Note: the PDK is modified. The flow below ran on IHP SG13G2 with a modified .lib file, in which the cells' delays, pin capacitances and power were randomly rescaled. The results are therefore not those of the original IHP SG13G2. The other PDK files (.lef, .gds, wire RC) are unchanged.

==> config.mk <==
export PLATFORM = ihp-sg13g2
export DESIGN_NAME = regfile_sb_flat
export DESIGN_NICKNAME = d
export VERILOG_FILES = /design/src/rtl/regfile_sb_pkg.sv /design/src/rtl/regfile_sb_if.sv /design/src/rtl/regfile_sb_scoreboard.sv /design/src/rtl/regfile_sb.sv /design/src/flat_wrapper.sv
export SDC_FILE = /design/constraint.sdc
export NUM_CORES = 2
export LEC_CHECK = 0
export ABC_CLOCK_PERIOD_IN_PS = 3900
export BUFFER_PORTS_ARGS = -buffer_cell sg13g2_buf_2
export CAP_MARGIN = 20
export CORE_ASPECT_RATIO = 1.2
export CORE_MARGIN = 20
export CORE_UTILIZATION = 60
export CTS_CLUSTER_DIAMETER = 150
export DETAILED_ROUTE_END_ITERATION = 16
export GPL_ROUTABILITY_DRIVEN = 0
export LIB_FILES = /design/modified/sg13g2_stdcell_typ_1p20V_25C.lib
export PLACE_DENSITY = 0.8
export SYNTH_ARGS = -nofsm -noshare
export SYNTH_HDL_FRONTEND = slang
export SYNTH_SLANG_ARGS = --single-unit
==> constraint.sdc <==
create_clock -name clk -period 3.9 [get_ports clk]
set_input_delay 0.78 -clock clk [delete_from_list [all_inputs] [get_ports clk]]
set_output_delay 0.78 -clock clk [all_outputs]
set_load 0.02 [all_outputs]
==> src/rtl/regfile_sb_pkg.sv <==
// Shared register-file sizing for the regfile and decode.
// Holds the size defaults, the hardwired-zero register index and the address-width derivation.
package regfile_sb_pkg;

   localparam int unsigned XLEN_DEF  = 32;
   localparam int unsigned NREGS_DEF = 32;
   localparam int unsigned NRD_DEF   = 2;
   localparam int unsigned REG0      = 0;

   // Decode derives its register-specifier width from this same function.
   function automatic int unsigned addr_width(input int unsigned nregs);
      return $clog2(nregs);
   endfunction

endpackage

==> src/rtl/regfile_sb_if.sv <==
// Decode/writeback-facing bus of the register file.
// The master drives reads, reserves and writebacks; the slave is the register file.
interface regfile_sb_if
   import regfile_sb_pkg::*;
#(
   parameter int unsigned XLEN  = XLEN_DEF,
   parameter int unsigned NREGS = NREGS_DEF,
   parameter int unsigned NRD   = NRD_DEF
);
   localparam int unsigned AW = addr_width(NREGS);

   logic [NRD-1:0]      rd_en;
   logic [NRD*AW-1:0]   rd_addr;
   logic [NRD*XLEN-1:0] rd_data;
   logic [NRD-1:0]      rd_valid;
   logic                rsv_en;
   logic [AW-1:0]       rsv_addr;
   logic                wr_en;
   logic [AW-1:0]       wr_addr;
   logic [XLEN-1:0]     wr_data;
   logic [NREGS-1:0]    busy_vec;

   modport master (
      output rd_en, rd_addr, rsv_en, rsv_addr, wr_en, wr_addr, wr_data,
      input  rd_data, rd_valid, busy_vec
   );

   modport slave (
      input  rd_en, rd_addr, rsv_en, rsv_addr, wr_en, wr_addr, wr_data,
      output rd_data, rd_valid, busy_vec
   );

endinterface

==> src/rtl/regfile_sb_scoreboard.sv <==
// Per-register busy bits: set by reserve, cleared by writeback.
// When both hit the same register, the reserve wins because a new producer is pending.
module regfile_scoreboard
   import regfile_sb_pkg::*;
#(
   parameter int unsigned NREGS = NREGS_DEF,
   localparam int unsigned AW   = addr_width(NREGS)
) (
   input  logic             clk,
   input  logic             reset,
   input  logic             rsv_en_i,
   input  logic [AW-1:0]    rsv_addr_i,
   input  logic             wr_en_i,
   input  logic [AW-1:0]    wr_addr_i,
   output logic [NREGS-1:0] busy_o
);
   localparam logic [AW-1:0] ADDR0 = AW'(REG0);

   logic [NREGS-1:0] busy_d, busy_q;

   // NOTE: combinational next-state uses blocking '=' and assigns a default first, so no latch is inferred.
   always_comb begin
      busy_d = busy_q;
      if (wr_en_i && wr_addr_i != ADDR0)   busy_d[wr_addr_i]  = 1'b0;
      if (rsv_en_i && rsv_addr_i != ADDR0) busy_d[rsv_addr_i] = 1'b1;
      busy_d[REG0] = 1'b0;
   end

   // NOTE: state registers use non-blocking '<=' so every flop samples pre-edge values.
   always_ff @(posedge clk) begin
      if (reset) busy_q <= '0;
      else       busy_q <= busy_d;
   end

   assign busy_o = busy_q;

endmodule

==> src/rtl/regfile_sb.sv <==
// Multi-port integer register file with busy scoreboard and write->read bypass.
// Reads take one cycle; rd_valid is low while the addressed register awaits its producer.
module regfile_sb
   import regfile_sb_pkg::*;
#(
   parameter int unsigned XLEN  = XLEN_DEF,
   parameter int unsigned NREGS = NREGS_DEF,
   parameter int unsigned NRD   = NRD_DEF
) (
   input  logic      clk,
   input  logic      reset,
   regfile_sb_if.slave bus
);
   localparam int unsigned   AW    = addr_width(NREGS);
   localparam logic [AW-1:0] ADDR0 = AW'(REG0);

   logic [XLEN-1:0]  mem_q [NREGS];
   logic [NREGS-1:0] busy;

   regfile_scoreboard #(.NREGS(NREGS)) u_scoreboard (
      .clk        (clk),
      .reset      (reset),
      .rsv_en_i   (bus.rsv_en),
      .rsv_addr_i (bus.rsv_addr),
      .wr_en_i    (bus.wr_en),
      .wr_addr_i  (bus.wr_addr),
      .busy_o     (busy)
   );

   assign bus.busy_vec = busy;

   // NOTE: the storage array is reset because a mid-run reset must discard all register contents.
   always_ff @(posedge clk) begin
      if (reset) begin
         for (int i = 0; i < int'(NREGS); i++) mem_q[i] <= '0;
      end else if (bus.wr_en && bus.wr_addr != ADDR0) begin
         mem_q[bus.wr_addr] <= bus.wr_data;
      end
   end

   for (genvar p = 0; p < int'(NRD); p++) begin : g_port
      logic [AW-1:0]   addr;
      logic            wr_hit;
      logic [XLEN-1:0] data_d, data_q;
      logic            valid_d, valid_q;

      assign addr = bus.rd_addr[p*AW +: AW];

      // A same-cycle writeback both forwards its data and makes the operand ready.
      always_comb begin
         wr_hit  = bus.wr_en && (bus.wr_addr == addr);
         data_d  = mem_q[addr];
         valid_d = ~busy[addr];
         if (wr_hit) begin
            data_d  = bus.wr_data;
            valid_d = 1'b1;
         end
         if (addr == ADDR0) begin
            data_d  = '0;
            valid_d = 1'b1;
         end
      end

      always_ff @(posedge clk) begin
         if (reset) begin
            data_q  <= '0;
            valid_q <= 1'b0;
         end else if (bus.rd_en[p]) begin
            data_q  <= data_d;
            valid_q <= valid_d;
         end
      end

      assign bus.rd_data[p*XLEN +: XLEN] = data_q;
      assign bus.rd_valid[p]             = valid_q;
   end

endmodule
==> src/flat_wrapper.sv <==
// flat-port wrapper written by rule: the top's interface ports become plain ports
module regfile_sb_flat import regfile_sb_pkg::*;
#(
   parameter int unsigned XLEN  = XLEN_DEF,
   parameter int unsigned NREGS = NREGS_DEF,
   parameter int unsigned NRD   = NRD_DEF
)
  (clk, reset, bus_rd_en, bus_rd_addr, bus_rsv_en, bus_rsv_addr, bus_wr_en, bus_wr_addr, bus_wr_data, bus_rd_data, bus_rd_valid, bus_busy_vec);
  regfile_sb_if #(.XLEN(XLEN), .NREGS(NREGS), .NRD(NRD)) bus_i ();
  input  logic clk;
  input  logic reset;
  input wire logic [$bits(bus_i.rd_en)-1:0] bus_rd_en;
  input wire logic [$bits(bus_i.rd_addr)-1:0] bus_rd_addr;
  input wire logic [$bits(bus_i.rsv_en)-1:0] bus_rsv_en;
  input wire logic [$bits(bus_i.rsv_addr)-1:0] bus_rsv_addr;
  input wire logic [$bits(bus_i.wr_en)-1:0] bus_wr_en;
  input wire logic [$bits(bus_i.wr_addr)-1:0] bus_wr_addr;
  input wire logic [$bits(bus_i.wr_data)-1:0] bus_wr_data;
  output wire logic [$bits(bus_i.rd_data)-1:0] bus_rd_data;
  output wire logic [$bits(bus_i.rd_valid)-1:0] bus_rd_valid;
  output wire logic [$bits(bus_i.busy_vec)-1:0] bus_busy_vec;
  assign bus_i.rd_en = bus_rd_en;
  assign bus_i.rd_addr = bus_rd_addr;
  assign bus_i.rsv_en = bus_rsv_en;
  assign bus_i.rsv_addr = bus_rsv_addr;
  assign bus_i.wr_en = bus_wr_en;
  assign bus_i.wr_addr = bus_wr_addr;
  assign bus_i.wr_data = bus_wr_data;
  assign bus_rd_data = bus_i.rd_data;
  assign bus_rd_valid = bus_i.rd_valid;
  assign bus_busy_vec = bus_i.busy_vec;
  regfile_sb #(.XLEN(XLEN), .NREGS(NREGS), .NRD(NRD)) u_core (.clk(clk), .reset(reset), .bus(bus_i));
endmodule
==> ihp-sg13g2_excerpts/config.mk <==
# Some lines of ihp-sg13g2/config.mk
# The design's config.mk overrides what is set with ?=.
export DONT_USE_CELLS += \
sg13g2_lgcp_1 \
sg13g2_sighold \
sg13g2_slgcp_1 \
sg13g2_dfrbp_2
export MIN_ROUTING_LAYER    ?= Metal2
export MAX_ROUTING_LAYER    ?= Metal5
==> ihp-sg13g2_excerpts/tech.lef <==
# Some lines of ihp-sg13g2/lef/sg13g2_tech.lef
LAYER Metal1
  TYPE ROUTING ;
  DIRECTION HORIZONTAL ;
  PITCH 0.42 ;
  WIDTH 0.16 ;
END Metal1
LAYER Metal2
  TYPE ROUTING ;
  DIRECTION VERTICAL ;
  PITCH 0.48 ;
  WIDTH 0.20 ;
END Metal2
LAYER Metal3
  TYPE ROUTING ;
  DIRECTION HORIZONTAL ;
  PITCH 0.42 ;
  WIDTH 0.20 ;
END Metal3
LAYER Metal4
  TYPE ROUTING ;
  DIRECTION VERTICAL ;
  PITCH 0.48 ;
  WIDTH 0.20 ;
END Metal4
LAYER Metal5
  TYPE ROUTING ;
  DIRECTION HORIZONTAL ;
  PITCH 0.42 ;
  WIDTH 0.20 ;
END Metal5
# Some lines of ihp-sg13g2/lef/sg13g2_stdcell.lef
SITE CoreSite
  CLASS CORE ;
  SIZE 0.48 BY 3.78 ;
END CoreSite
==> ihp-sg13g2_excerpts/setRC.tcl <==
# Some lines of ihp-sg13g2/setRC.tcl
# kohm/um and pF/um, for estimates until the routed wires are extracted.
set_layer_rc -layer Metal2 -resistance 2.53519E-03 -capacitance 1.69121E-04
set_layer_rc -layer Metal3 -resistance 1.54329E-03 -capacitance 1.82832E-04
set_layer_rc -layer Metal4 -resistance 6.31424E-04 -capacitance 1.66454E-04
set_layer_rc -layer Metal5 -resistance 6.84051E-04 -capacitance 8.57431E-05
set_wire_rc -signal -resistance 2.07259E-03 -capacitance 1.73072E-04
set_wire_rc -clock -resistance 2.48603E-03 -capacitance 1.44812E-04
==> ihp-sg13g2_excerpts/modified/cells.lib <==
/* modified .lib: these are not the original PDK's values */
/* An excerpt, not the whole library; the values are the modified ones that the flow read. It holds,
   for a selection of cell families, the type with the most instances after synthesis. It also
   covers part of the worst setup path after synthesis. Some of that path's arcs have their delay
   table, with only the index points near the path's slews and loads. Further tables are examples,
   with their first few index points only. Other cells, attributes and tables are omitted. */
/* /design/modified/sg13g2_stdcell_typ_1p20V_25C.lib (modified) */
library (sg13g2_stdcell_typ_1p20V_25C) {
  delay_model : table_lookup;
  capacitive_load_unit (1,pf);
  leakage_power_unit : "1pW";
  time_unit : "1ns";
  voltage_unit : "1V";
  nom_voltage : 1.2;
  power_lut_template (POWER_7x7ds1) {
    variable_1 : input_transition_time;
    variable_2 : total_output_net_capacitance;
  }
  lu_table_template (TIMING_DELAY_7x7ds1) {
    variable_1 : input_net_transition;
    variable_2 : total_output_net_capacitance;
  }
  power_lut_template (passive_POWER_7x1ds1) {
    variable_1 : input_transition_time;
  }
  cell (sg13g2_a22oi_1) {
    area : 10.8486;
    cell_leakage_power : 126.367;
    pin (Y) {
      direction : "output";
      function : "!((A1*A2)+(B1*B2))";
      timing () {
        related_pin : "A1";
        timing_sense : negative_unate;
        timing_type : combinational;
        cell_rise (TIMING_DELAY_7x7ds1) {
          index_1 ("0.0186, 0.0966");
          index_2 ("0.001, 0.0234");
          values ( \
            "0.0567791, 0.194827", \
            "0.0861294, 0.229799" \
          );
        }
      }
      internal_power () {
        related_pin : "B2";
        rise_power (POWER_7x7ds1) {
          index_1 ("0.0186, 0.0966");
          index_2 ("0.001, 0.0234");
          values ( \
            "0.00366206, 0.00400786", \
            "0.00328731, 0.00368787" \
          );
        }
      }
    }
    pin (A1) {
      direction : "input";
      capacitance : 0.0030105;
    }
    pin (A2) {
      direction : "input";
      capacitance : 0.00300282;
    }
    pin (B1) {
      direction : "input";
      capacitance : 0.00294673;
    }
    pin (B2) {
      direction : "input";
      capacitance : 0.00292493;
    }
  }
  cell (sg13g2_and2_1) {
    area : 9.072;
    cell_leakage_power : 239.441;
    pin (X) {
      direction : "output";
      function : "(A*B)";
      timing () {
        related_pin : "A";
        timing_sense : positive_unate;
        timing_type : combinational;
        cell_rise (TIMING_DELAY_7x7ds1) {
          index_1 ("0.0186, 0.0966, 0.174");
          index_2 ("0.001, 0.0234, 0.039");
          values ( \
            "0.0596677, 0.121574, 0.160907", \
            "0.0886385, 0.151421, 0.190685", \
            "0.10765, 0.171176, 0.210643" \
          );
        }
      }
    }
    pin (A) {
      direction : "input";
      capacitance : 0.00256799;
    }
    pin (B) {
      direction : "input";
      capacitance : 0.00256148;
    }
  }
  cell (sg13g2_buf_16) {
    area : 45.36;
    pin (X) {
      direction : "output";
      function : "A";
      timing () {
        related_pin : "A";
        timing_sense : positive_unate;
        timing_type : combinational;
        cell_fall (TIMING_DELAY_7x7ds1) {
          index_1 ("0.0186, 0.0966");
          index_2 ("0.001, 0.3744, 0.624");
          values ( \
            "0.0656478, 0.134742, 0.171924", \
            "0.104163, 0.174604, 0.211694" \
          );
        }
      }
    }
    pin (A) {
      direction : "input";
      capacitance : 0.0141514;
    }
  }
  cell (sg13g2_buf_2) {
    area : 9.072;
    cell_leakage_power : 294.103;
    pin (X) {
      direction : "output";
      function : "A";
    }
    pin (A) {
      direction : "input";
      capacitance : 0.00217399;
    }
  }
  cell (sg13g2_dfrbpq_1) {
    area : 48.9888;
    cell_leakage_power : 658.566;
    pin (Q) {
      direction : "output";
      function : "IQ";
      timing () {
        related_pin : "CLK";
        timing_sense : non_unate;
        timing_type : rising_edge;
        cell_rise (TIMING_DELAY_7x7ds1) {
          index_1 ("0.0186, 0.0966");
          index_2 ("0.001, 0.0234, 0.039");
          values ( \
            "0.128176, 0.181676, 0.217195", \
            "0.158984, 0.212956, 0.24857" \
          );
        }
      }
    }
    pin (CLK) {
      direction : "input";
      capacitance : 0.00229883;
      internal_power () {
        rise_power (passive_POWER_7x1ds1) {
          index_1 ("0.0186, 0.0966, 0.174");
          values ( \
            "0.0159074, 0.0153511, 0.0153891" \
          );
        }
      }
    }
    pin (D) {
      direction : "input";
      capacitance : 0.00117828;
    }
    pin (RESET_B) {
      direction : "input";
      capacitance : 0.00422193;
    }
    ff (IQ,IQN) {
      clear : "RESET_B'";
      clocked_on : "CLK";
      next_state : "D";
    }
  }
  cell (sg13g2_inv_1) {
    area : 5.4432;
    cell_leakage_power : 57.9629;
    pin (Y) {
      direction : "output";
      function : "!(A)";
      timing () {
        related_pin : "A";
        timing_sense : negative_unate;
        timing_type : combinational;
        cell_rise (TIMING_DELAY_7x7ds1) {
          index_1 ("0.0186, 0.0966, 0.174");
          index_2 ("0.001, 0.0234, 0.039");
          values ( \
            "0.0304358, 0.125647, 0.189643", \
            "0.0589534, 0.188521, 0.255066", \
            "0.0731998, 0.238324, 0.312631" \
          );
        }
      }
    }
    pin (A) {
      direction : "input";
      capacitance : 0.00335492;
    }
  }
  cell (sg13g2_mux4_1) {
    area : 38.1024;
    cell_leakage_power : 404.528;
    pin (X) {
      direction : "output";
      function : "(A0*(!S0*!S1))+(A1*(S0*!S1))+(A2*(!S0*S1))+(A3*(S0*S1))";
      timing () {
        related_pin : "A0";
        timing_sense : positive_unate;
        timing_type : combinational;
        cell_rise (TIMING_DELAY_7x7ds1) {
          index_1 ("0.0186, 0.0966");
          index_2 ("0.001, 0.0234");
          values ( \
            "0.125119, 0.197629", \
            "0.155106, 0.227739" \
          );
        }
      }
      internal_power () {
        related_pin : "S1";
        rise_power (POWER_7x7ds1) {
          index_1 ("0.0186, 0.0966");
          index_2 ("0.001, 0.0234");
          values ( \
            "0.0110803, 0.0115261", \
            "0.0115175, 0.0120575" \
          );
        }
      }
    }
    pin (A0) {
      direction : "input";
      capacitance : 0.0027824;
    }
    pin (A1) {
      direction : "input";
      capacitance : 0.00275974;
    }
    pin (A2) {
      direction : "input";
      capacitance : 0.00278105;
    }
    pin (A3) {
      direction : "input";
      capacitance : 0.00284281;
    }
    pin (S0) {
      direction : "input";
      capacitance : 0.00824878;
    }
    pin (S1) {
      direction : "input";
      capacitance : 0.00501805;
    }
  }
  cell (sg13g2_nand2_1) {
    area : 7.2576;
    cell_leakage_power : 96.6823;
    pin (Y) {
      direction : "output";
      function : "!(A*B)";
    }
    pin (A) {
      direction : "input";
      capacitance : 0.00303023;
    }
    pin (B) {
      direction : "input";
      capacitance : 0.00312703;
    }
  }
  cell (sg13g2_nand2b_2) {
    area : 14.5152;
    pin (Y) {
      direction : "output";
      function : "!(!A_N*B)";
      timing () {
        related_pin : "A_N";
        timing_sense : positive_unate;
        timing_type : combinational;
        cell_fall (TIMING_DELAY_7x7ds1) {
          index_1 ("0.0186, 0.0966");
          index_2 ("0.001, 0.0468, 0.078");
          values ( \
            "0.118741, 0.265409, 0.359513", \
            "0.172566, 0.31955, 0.413776" \
          );
        }
      }
    }
    pin (A_N) {
      direction : "input";
      capacitance : 0.00230966;
    }
    pin (B) {
      direction : "input";
      capacitance : 0.00589644;
    }
  }
  cell (sg13g2_nor2_1) {
    area : 7.2576;
    cell_leakage_power : 131.019;
    pin (Y) {
      direction : "output";
      function : "!(A+B)";
      timing () {
        related_pin : "A";
        timing_sense : negative_unate;
        timing_type : combinational;
        cell_rise (TIMING_DELAY_7x7ds1) {
          index_1 ("0.0186, 0.0966, 0.174");
          index_2 ("0.001, 0.0234, 0.039");
          values ( \
            "0.0494985, 0.204042, 0.309981", \
            "0.0774205, 0.240767, 0.347063", \
            "0.0925922, 0.272811, 0.380463" \
          );
        }
      }
    }
    pin (A) {
      direction : "input";
      capacitance : 0.00294946;
    }
    pin (B) {
      direction : "input";
      capacitance : 0.00283149;
    }
  }
  cell (sg13g2_o21ai_1) {
    area : 9.072;
    cell_leakage_power : 159.566;
    pin (Y) {
      direction : "output";
      function : "!((A1+A2)*B1)";
      timing () {
        related_pin : "A1";
        timing_sense : negative_unate;
        timing_type : combinational;
        cell_fall (TIMING_DELAY_7x7ds1) {
          index_1 ("0.0186, 0.0966");
          index_2 ("0.001, 0.0234");
          values ( \
            "0.047733, 0.145626", \
            "0.0754086, 0.181852" \
          );
        }
      }
      timing () {
        related_pin : "A2";
        timing_sense : negative_unate;
        timing_type : combinational;
        cell_rise (TIMING_DELAY_7x7ds1) {
          index_1 ("0.0186, 0.0966");
          index_2 ("0.001, 0.0234");
          values ( \
            "0.0602383, 0.222855", \
            "0.0905343, 0.259552" \
          );
        }
      }
    }
    pin (A1) {
      direction : "input";
      capacitance : 0.00404586;
    }
    pin (A2) {
      direction : "input";
      capacitance : 0.00400872;
    }
    pin (B1) {
      direction : "input";
      capacitance : 0.00385156;
    }
  }
  cell (sg13g2_or2_1) {
    area : 9.072;
    cell_leakage_power : 108.001;
    pin (X) {
      direction : "output";
      function : "(A+B)";
    }
    pin (A) {
      direction : "input";
      capacitance : 0.00254281;
    }
    pin (B) {
      direction : "input";
      capacitance : 0.00236603;
    }
  }
  cell (sg13g2_or2_2) {
    area : 10.8864;
    pin (X) {
      direction : "output";
      function : "(A+B)";
      timing () {
        related_pin : "A";
        timing_sense : positive_unate;
        timing_type : combinational;
        cell_rise (TIMING_DELAY_7x7ds1) {
          index_1 ("0.0186, 0.0966");
          index_2 ("0.001, 0.0468, 0.078");
          values ( \
            "0.0898795, 0.186552, 0.245485", \
            "0.145965, 0.243675, 0.302585" \
          );
        }
      }
    }
    pin (A) {
      direction : "input";
      capacitance : 0.00252977;
    }
    pin (B) {
      direction : "input";
      capacitance : 0.00235214;
    }
  }
  cell (sg13g2_tiehi) {
    area : 7.2576;
    cell_leakage_power : 97.551;
    pin (L_HI) {
      direction : "output";
      function : "1";
    }
  }
  cell (sg13g2_xnor2_1) {
    area : 14.5152;
    cell_leakage_power : 282.412;
    pin (Y) {
      direction : "output";
      function : "!(A^B)";
      timing () {
        related_pin : "A";
        timing_sense : non_unate;
        timing_type : combinational;
        cell_rise (TIMING_DELAY_7x7ds1) {
          index_1 ("0.0186, 0.0966");
          index_2 ("0.001, 0.0234");
          values ( \
            "0.0685391, 0.234883", \
            "0.103242, 0.275415" \
          );
        }
      }
    }
    pin (A) {
      direction : "input";
      capacitance : 0.00652128;
    }
    pin (B) {
      direction : "input";
      capacitance : 0.00590244;
    }
  }
}
# results with the modified .lib
# After elaboration in Yosys (flattened, before gate mapping)

Memory sizes are Yosys's and may differ from the RTL's.
Cells that the tools add are included.

Bits in registers: 98
RAM bits: 1,024
Output and inout port bits: 98
Word-level logic and storage cells: 57
Memories: 1

Memories:

| memory       | words | width | rd ports | clocked after Yosys merged registers in | wr ports | line             | source |
|---|---|---|---|---|---|---|---|
| u_core.mem_q | 32    | 32    | 2        | 0                                       | 32       | regfile_sb.sv:17 | `logic [XLEN-1:0] mem_q [NREGS];` |

Order comparisons: 6
Equal/unequal tests: 2
Muxes and demuxes: 26
Bitwise logic cells: 5
Reduce and logical (&&, ||, !) cells: 11

Operators by type and width:

| operator             | count |
|---|---|
| $mux W32             | 7 |
| $and A32 B32 Y32     | 1 |
| $not A32 Y32         | 1 |
| $or A32 B32 Y32      | 1 |
| $reduce_or A32 Y1    | 1 |
| $lt A5 B6 Y1 const B | 4 |
| $mux W1              | 14 |
| $bmux W1 S5          | 2 |
| $demux W1 S5         | 2 |
| $eq A5 B5 Y1         | 2 |
| $ge A5 B1 Y1 const B | 2 |
| $logic_not A5 Y1     | 2 |
| $reduce_bool A5 Y1   | 2 |
| $logic_and A1 B1 Y1  | 6 |
| $mux W5              | 1 |
| $not A1 Y1           | 2 |

# Depth between registers and ports, before layout

Word-level depth: 9
Depth in mapped cells: 11

# Modules after synthesis

A second synthesis with hierarchy kept.

Cells, all modules: 6,529
Area, all modules: 117,603.5 µm²

Modules (own cells, without submodules):

| module             | instances | cells an instance | area each (µm²) | sequential area each (µm²) |
|---|---|---|---|---|
| regfile_sb         | 1         | 6,340             | 114,441.0       | 51,830.2 |
| regfile_scoreboard | 1         | 189               | 3,162.5         | 1,518.7 |

# Least setup slack after synthesis

Ideal clock, no wire load.

Path type: input -> register
Start: in bus_rd_addr[9]
End: reg u_core.g_port[1].data_q[0]
Library setup time: 105 ps
Arrival: 1,949 ps
Required time: 3,795 ps
Path slack: 1,846 ps
Cell stages on the path: 9
Buffers on the path: 3
Cell sequence: buf_8 > or2_2 > buf_8 > o21ai_1 > nand2b_2 > or2_2 > buf_16 > or4_1 > o21ai_1

Word-level cells in the longest chain between the ends: 4
Elaborated cells between the ends (all ways): 6
Classes of those cells: eq/ne (1); mux (2); reduce/logical (2); memory (1)

Ends and longest elaborated chain:

| item                                                                    | line               | source |
|---|---|---|
| from (decl)                                                             | flat_wrapper.sv:13 | `input wire logic [$bits(bus_i.rd_addr)-1:0] bus_rd_addr;` |
| parallel branches: the longest is 3 deep, another holds $mem_v2 Z32 W32 | -                  |  |
| $mux W32 *                                                              | regfile_sb.sv:58   | `if (addr == ADDR0) begin` |
| to (signal assigned)                                                    | regfile_sb.sv:69   | `data_q <= data_d;` |
| to (decl)                                                               | regfile_sb.sv:44   | `logic [XLEN-1:0] data_d, data_q;` |

Mark *: on every way between the ends.
A chain may end at the register's enable or synchronous reset.

# Worst setup path after layout

Start: in bus_rd_addr[0]
End: reg u_core.g_port[0].data_q[17]

Word-level cells in the longest chain between the ends: 4
Elaborated cells between the ends (all ways): 6
Classes of those cells: eq/ne (1); mux (2); reduce/logical (2); memory (1)

Ends and longest elaborated chain:

| item                                                                    | line |
|---|---|
| parallel branches: the longest is 3 deep, another holds $mem_v2 Z32 W32 | - |
| $mux W32 *                                                              | regfile_sb.sv:58 |
| to (signal assigned)                                                    | regfile_sb.sv:69 |
| to (decl)                                                               | regfile_sb.sv:44 |

Marked as above.

# The excerpt's cells in the synthesized netlist

Cells by type:

| library cell     | count | area of all instances (µm²) |
|---|---|---|
| dfrbpq_1         | 1,089 | 53,348.8 |
| a22oi_1          | 955   | 10,360.4 |
| inv_1            | 841   | 4,577.7 |
| mux4_1           | 459   | 17,489.0 |
| nand2_1          | 457   | 3,316.7 |
| o21ai_1          | 300   | 2,721.6 |
| buf_2            | 238   | 2,159.1 |
| nor2_1           | 124   | 899.9 |
| and2_1           | 23    | 208.7 |
| or2_1            | 18    | 163.3 |
| xnor2_1          | 10    | 145.2 |
| buf_16           | 4     | 181.4 |
| or2_2            | 2     | 21.8 |
| nand2b_2         | 1     | 14.5 |
| tiehi            | 1     | 7.3 |
| other types (23) | 1,070 | 12,515.7 |
| all cells        | 5,592 | 108,131.2 |

# Worst setup path after synthesis, arc by arc

Ideal clock, no wire load.

Path type: input -> register
Input arrival: 0.7800 ns

Arc by arc:

| library cell | arc      | edge in and out | input slew (ns) | fanout | output load (pF) | cell delay (ns) | arrival at the output (ns) |
|---|---|---|---|---|---|---|---|
| buf_8        | A -> X   | rise -> rise    | 0.0000          | 7      | 0.0234           | 0.0578          | 0.8378 |
| or2_2        | A -> X   | rise -> rise    | 0.0253          | 1      | 0.0072           | 0.1079          | 0.9457 |
| buf_8        | A -> X   | rise -> rise    | 0.0398          | 10     | 0.0416           | 0.0854          | 1.0310 |
| o21ai_1      | A1 -> Y  | rise -> fall    | 0.0362          | 2      | 0.0079           | 0.0849          | 1.1159 |
| nand2b_2     | A_N -> Y | fall -> fall    | 0.0695          | 2      | 0.0076           | 0.1750          | 1.2909 |
| or2_2        | B -> X   | fall -> fall    | 0.0692          | 1      | 0.0139           | 0.2142          | 1.5052 |
| buf_16       | A -> X   | fall -> fall    | 0.0671          | 10     | 0.0392           | 0.0967          | 1.6019 |
| or4_1        | A -> X   | fall -> fall    | 0.0259          | 1      | 0.0038           | 0.2694          | 1.8713 |
| o21ai_1      | A2 -> Y  | fall -> rise    | 0.0602          | 1      | 0.0012           | 0.0777          | 1.9490 |

Arrival: 1.9490 ns
Required time: 3.7953 ns
Path slack: 1.8463 ns

# results with the modified .lib
==> flow_metrics.py <==
metrics = {
    "sta": {
        "setup_viol": 0,
        "final-hold-violation-count": 0,
        "fin_ws_ns": 0.954,
        "tightest_slew_ns": 0.880,
        "layout_min_cycle_time_ns": 2.95,
        "finalClockSkew_ns": 0.0127,
        "final.setup.tns_ns": 0,
        "max_slew_margin": 0.649,
        "drv_fanout": 1,
        "rsz0062_at_grt": "no",
        "post-route-period-util": 0.755,
        "max_freq_mhz": 339,
        "slew_violations": 0,
        "hold-worst-slack_ns": 0.290,
    },
    "logic_synthesis": {
        "synth_cell_types": 38,
        "synth_mux_area_frac": 0.179,
        "synth_flop_cell": "dfrbpq_1",
        "synth-seq-cells": 1089,
        "yosys.area_share.simple": 0.0780,
        "yosysWarnings": 1,
        "ys_seq_area_frac": 0.493,
        "netlist_instances": 5592,
        "synth_comb_area_leader": "multiplexers",
        "synthXorXnorAreaFrac": 0.00134,
        "synth_area_leader_cell": "dfrbpq_1",
        "avgSynthCellArea_um2": 19.3,
        "synth_compound_area_frac": 0.135,
        "synth_top_area_frac": 0.493,
        "syn-cell-area_mm2": 0.108,
        "synth_area_leaders": "dfrbpq_1, mux4_1, a22oi_1",
    },
    "clock_network": {
        "cts_sinks": 1089,
        "post-cts-setup-buffers": 0,
        "clockBufferDepth": 4,
        "cts-resized-gates": 0,
        "clkLatencyLatePin_ns": 0.42,
        "cts_hold_buffers": 0,
        "cts_buffers": 186,
        "cts_tree": "built",
        "clockRootBuffer": "buf_16",
        "htree_levels": 5,
        "clk_pin_slew_ns": 0.03,
    },
    "power": {
        "power_leakage_nw": 6450,
        "ir_drop_mv": 12.4,
        "power_density_mw_per_mm2": 296,
        "power_mw": 37.0,
    },
    "layout": {
        "antennaDiodeCount": 0,
        "fin_util": 0.701,
        "final_cell_count_no_fill": 7217,
        "fin_nets": 7266,
        "drive_above_1_share": 0.0612,
        "final_area_mm2": 0.125,
        "synthToLayoutAreaGrowth_pct": 15.7,
    },
    "setup_path": {
        "r2r_end": "u_core.g_port[1].data_q[26]",
        "startpoint": "bus_rd_addr[0]",
        "reg2reg_depth": 6,
        "cp_max_fo": 8,
        "rr_startpoint": "u_core.mem_q[3][26]",
        "crit_required_ns": 4.20,
        "critPathLaunchType": "input pin",
        "crit_arrival_ns": 3.24,
        "path_class": "input pin to register",
        "setup.worst_path.end_class": "register",
        "worst-r2r-setup-slack_ns": 2.40,
        "endpoint": "u_core.g_port[0].data_q[17]",
    },
    "floorplanning": {
        "n_tap_cell": 0,
        "coreArea_mm2": 0.179,
        "rows": 122,
        "dieHeight_um": 505,
        "io_pins": 156,
        "die_x_um": 428,
        "dieArea_mm2": 0.216,
        "start_util": 0.606,
    },
    "min_path": {
        "hold_class": "register to register",
    },
    "placed_design": {
        "post-place-ws_ns": 0.683,
        "hpwl_um": 217000,
        "port_buffers": 154,
        "dp.cells": 7020,
        "placed_cell_area_mm2": 0.116,
    },
    "global_route": {
        "grt_antenna_before_repair": 0,
        "grt_max_degree": 17,
        "gr-total-overflow": 0,
        "grt_pass1_wl_um": 407000,
        "grt_pass1_vias": 48937,
        "track_usage": 0.164,
    },
    "job": {
        "cap_violations": 0,
    },
    "routing": {
        "drt_wl_total_um": 284000,
        "post_drt_wl_per_cell_um": 39.4,
        "drcViolationCount": 0,
        "viasPerCell": 7.30,
        "firstDrtPassIters": 7,
        "via_count": 52687,
        "drt-initial-drc-count": 5607,
        "antenna_left": 0,
    },
    "run_status": {
        "status": "finished, violations left",
        "violations": "max-fanout violations",
    },
}
[flip-flops by register name (all words and copies together) (netlist names)]
signal,cells
u_core.u_scoreboard.busy_o,31
u_core.g_port.valid_q,2
u_core.mem_q,992
u_core.g_port.data_q,64
[Yosys cell counts, types with 4 or more instances]
library cell  number
nand2b_1         150
dfrbpq_1        1089
nand3_1           75
buf_8             65
buf_4            138
nand4_1            8
mux2_1           102
nor3_1            53
buf_2            238
nor2_2             6
nor4_1            25
buf_1            238
o21ai_1          300
xnor2_1           10
nor2b_1           50
nor2_1           124
inv_1            841
nor4_2            10
buf_16             4
and2_1            23
or4_1              4
a21oi_1           65
or2_1             18
a221oi_1          66
a22oi_1          955
nand2_1          457
mux4_1           459
[power by group]
group / switching [mW] / internal [mW] / total [mW]
combinational: 1.08 / 1.13 / 2.20
sequential: 0.0755 / 22.0 / 22.1
clock: 3.17 / 9.57 / 12.7
total: 4.33 / 32.7 / 37.0
[metal layers]
layer | track usage | vias to the layer above | wire length (um)
Metal2 | 0.402 | 24982 | 130000
Metal1 | - | 23398 | -
Metal5 | 0.00134 | - | 1570
Metal3 | 0.247 | 4162 | 119000
Metal4 | 0.0208 | 145 | 34000
[cell usage in the layout, fill, tap and decap left out]
cell type / count
dfrbpq_1: 1089
tiehi: 1089
a22oi_1: 955
inv_1: 841
buf_1: 804
mux4_1: 459
nand2_1: 457
o21ai_1: 300
buf_2: 220
buf_16: 196
nand2b_1: 150
nor2_1: 124
mux2_1: 102
nand3_1: 75
a221oi_1: 66
a21oi_1: 65
nor3_1: 53
nor2b_1: 50
nor4_1: 25
and2_1: 23
or2_1: 18
nor4_2: 10
xnor2_1: 10
nand4_1: 8
nor2_2: 6
or4_1: 4
inv_2: 3
nor3_2: 3
nand3b_1: 3
or3_1: 2
or2_2: 2
and3_1: 1
nand2_2: 1
nand2b_2: 1
a21o_1: 1
tielo: 1
[final cells by class]
type | count | area [um2]
flip-flops and latches | 1089 | 53300
clock buffers | 197 | 8900
inverters | 844 | 4600
multi-input cells | 2974 | 42600
repair buffers | 1023 | 7820
tie cells | 1090 | 7910
fillers | 7428 | 53500
[worst min-delay path by stage]
stage	start	to	slack, ns	cells after the start
finish	u_core.mem_q[3][6]	u_core.mem_q[3][6]	0.29	2
global route	u_core.mem_q[3][6]	u_core.mem_q[3][6]	0.30	2
CTS	u_core.mem_q[5][26]	u_core.mem_q[5][26]	0.29	2
detailed placement	u_core.mem_q[5][26]	u_core.mem_q[5][26]	0.28	2
global placement	u_core.mem_q[5][26]	u_core.mem_q[5][26]	0.28	2
floorplan	u_core.mem_q[3][20]	u_core.mem_q[3][20]	0.26	2
[critical path, cell delays in order]
cell,delay (ns)
buf_2,0.18
buf_1,0.28
buf_1,0.35
buf_1,0.43
mux4_1,0.31
nand2_1,0.09
nand3_1,0.44
nand3_1,0.25
nand2_1,0.12
[cells by family after synthesis]
| kind of cell | count (synthesis) |
|---|---|
| buf+inv | 1527 |
| compound gates | 1387 |
| flops | 1089 |
| simple gates | 1016 |
| mux | 561 |
| xor+xnor | 10 |
| other cells | 2 |
No activity file was read; power rests on OpenSTA's default activity.
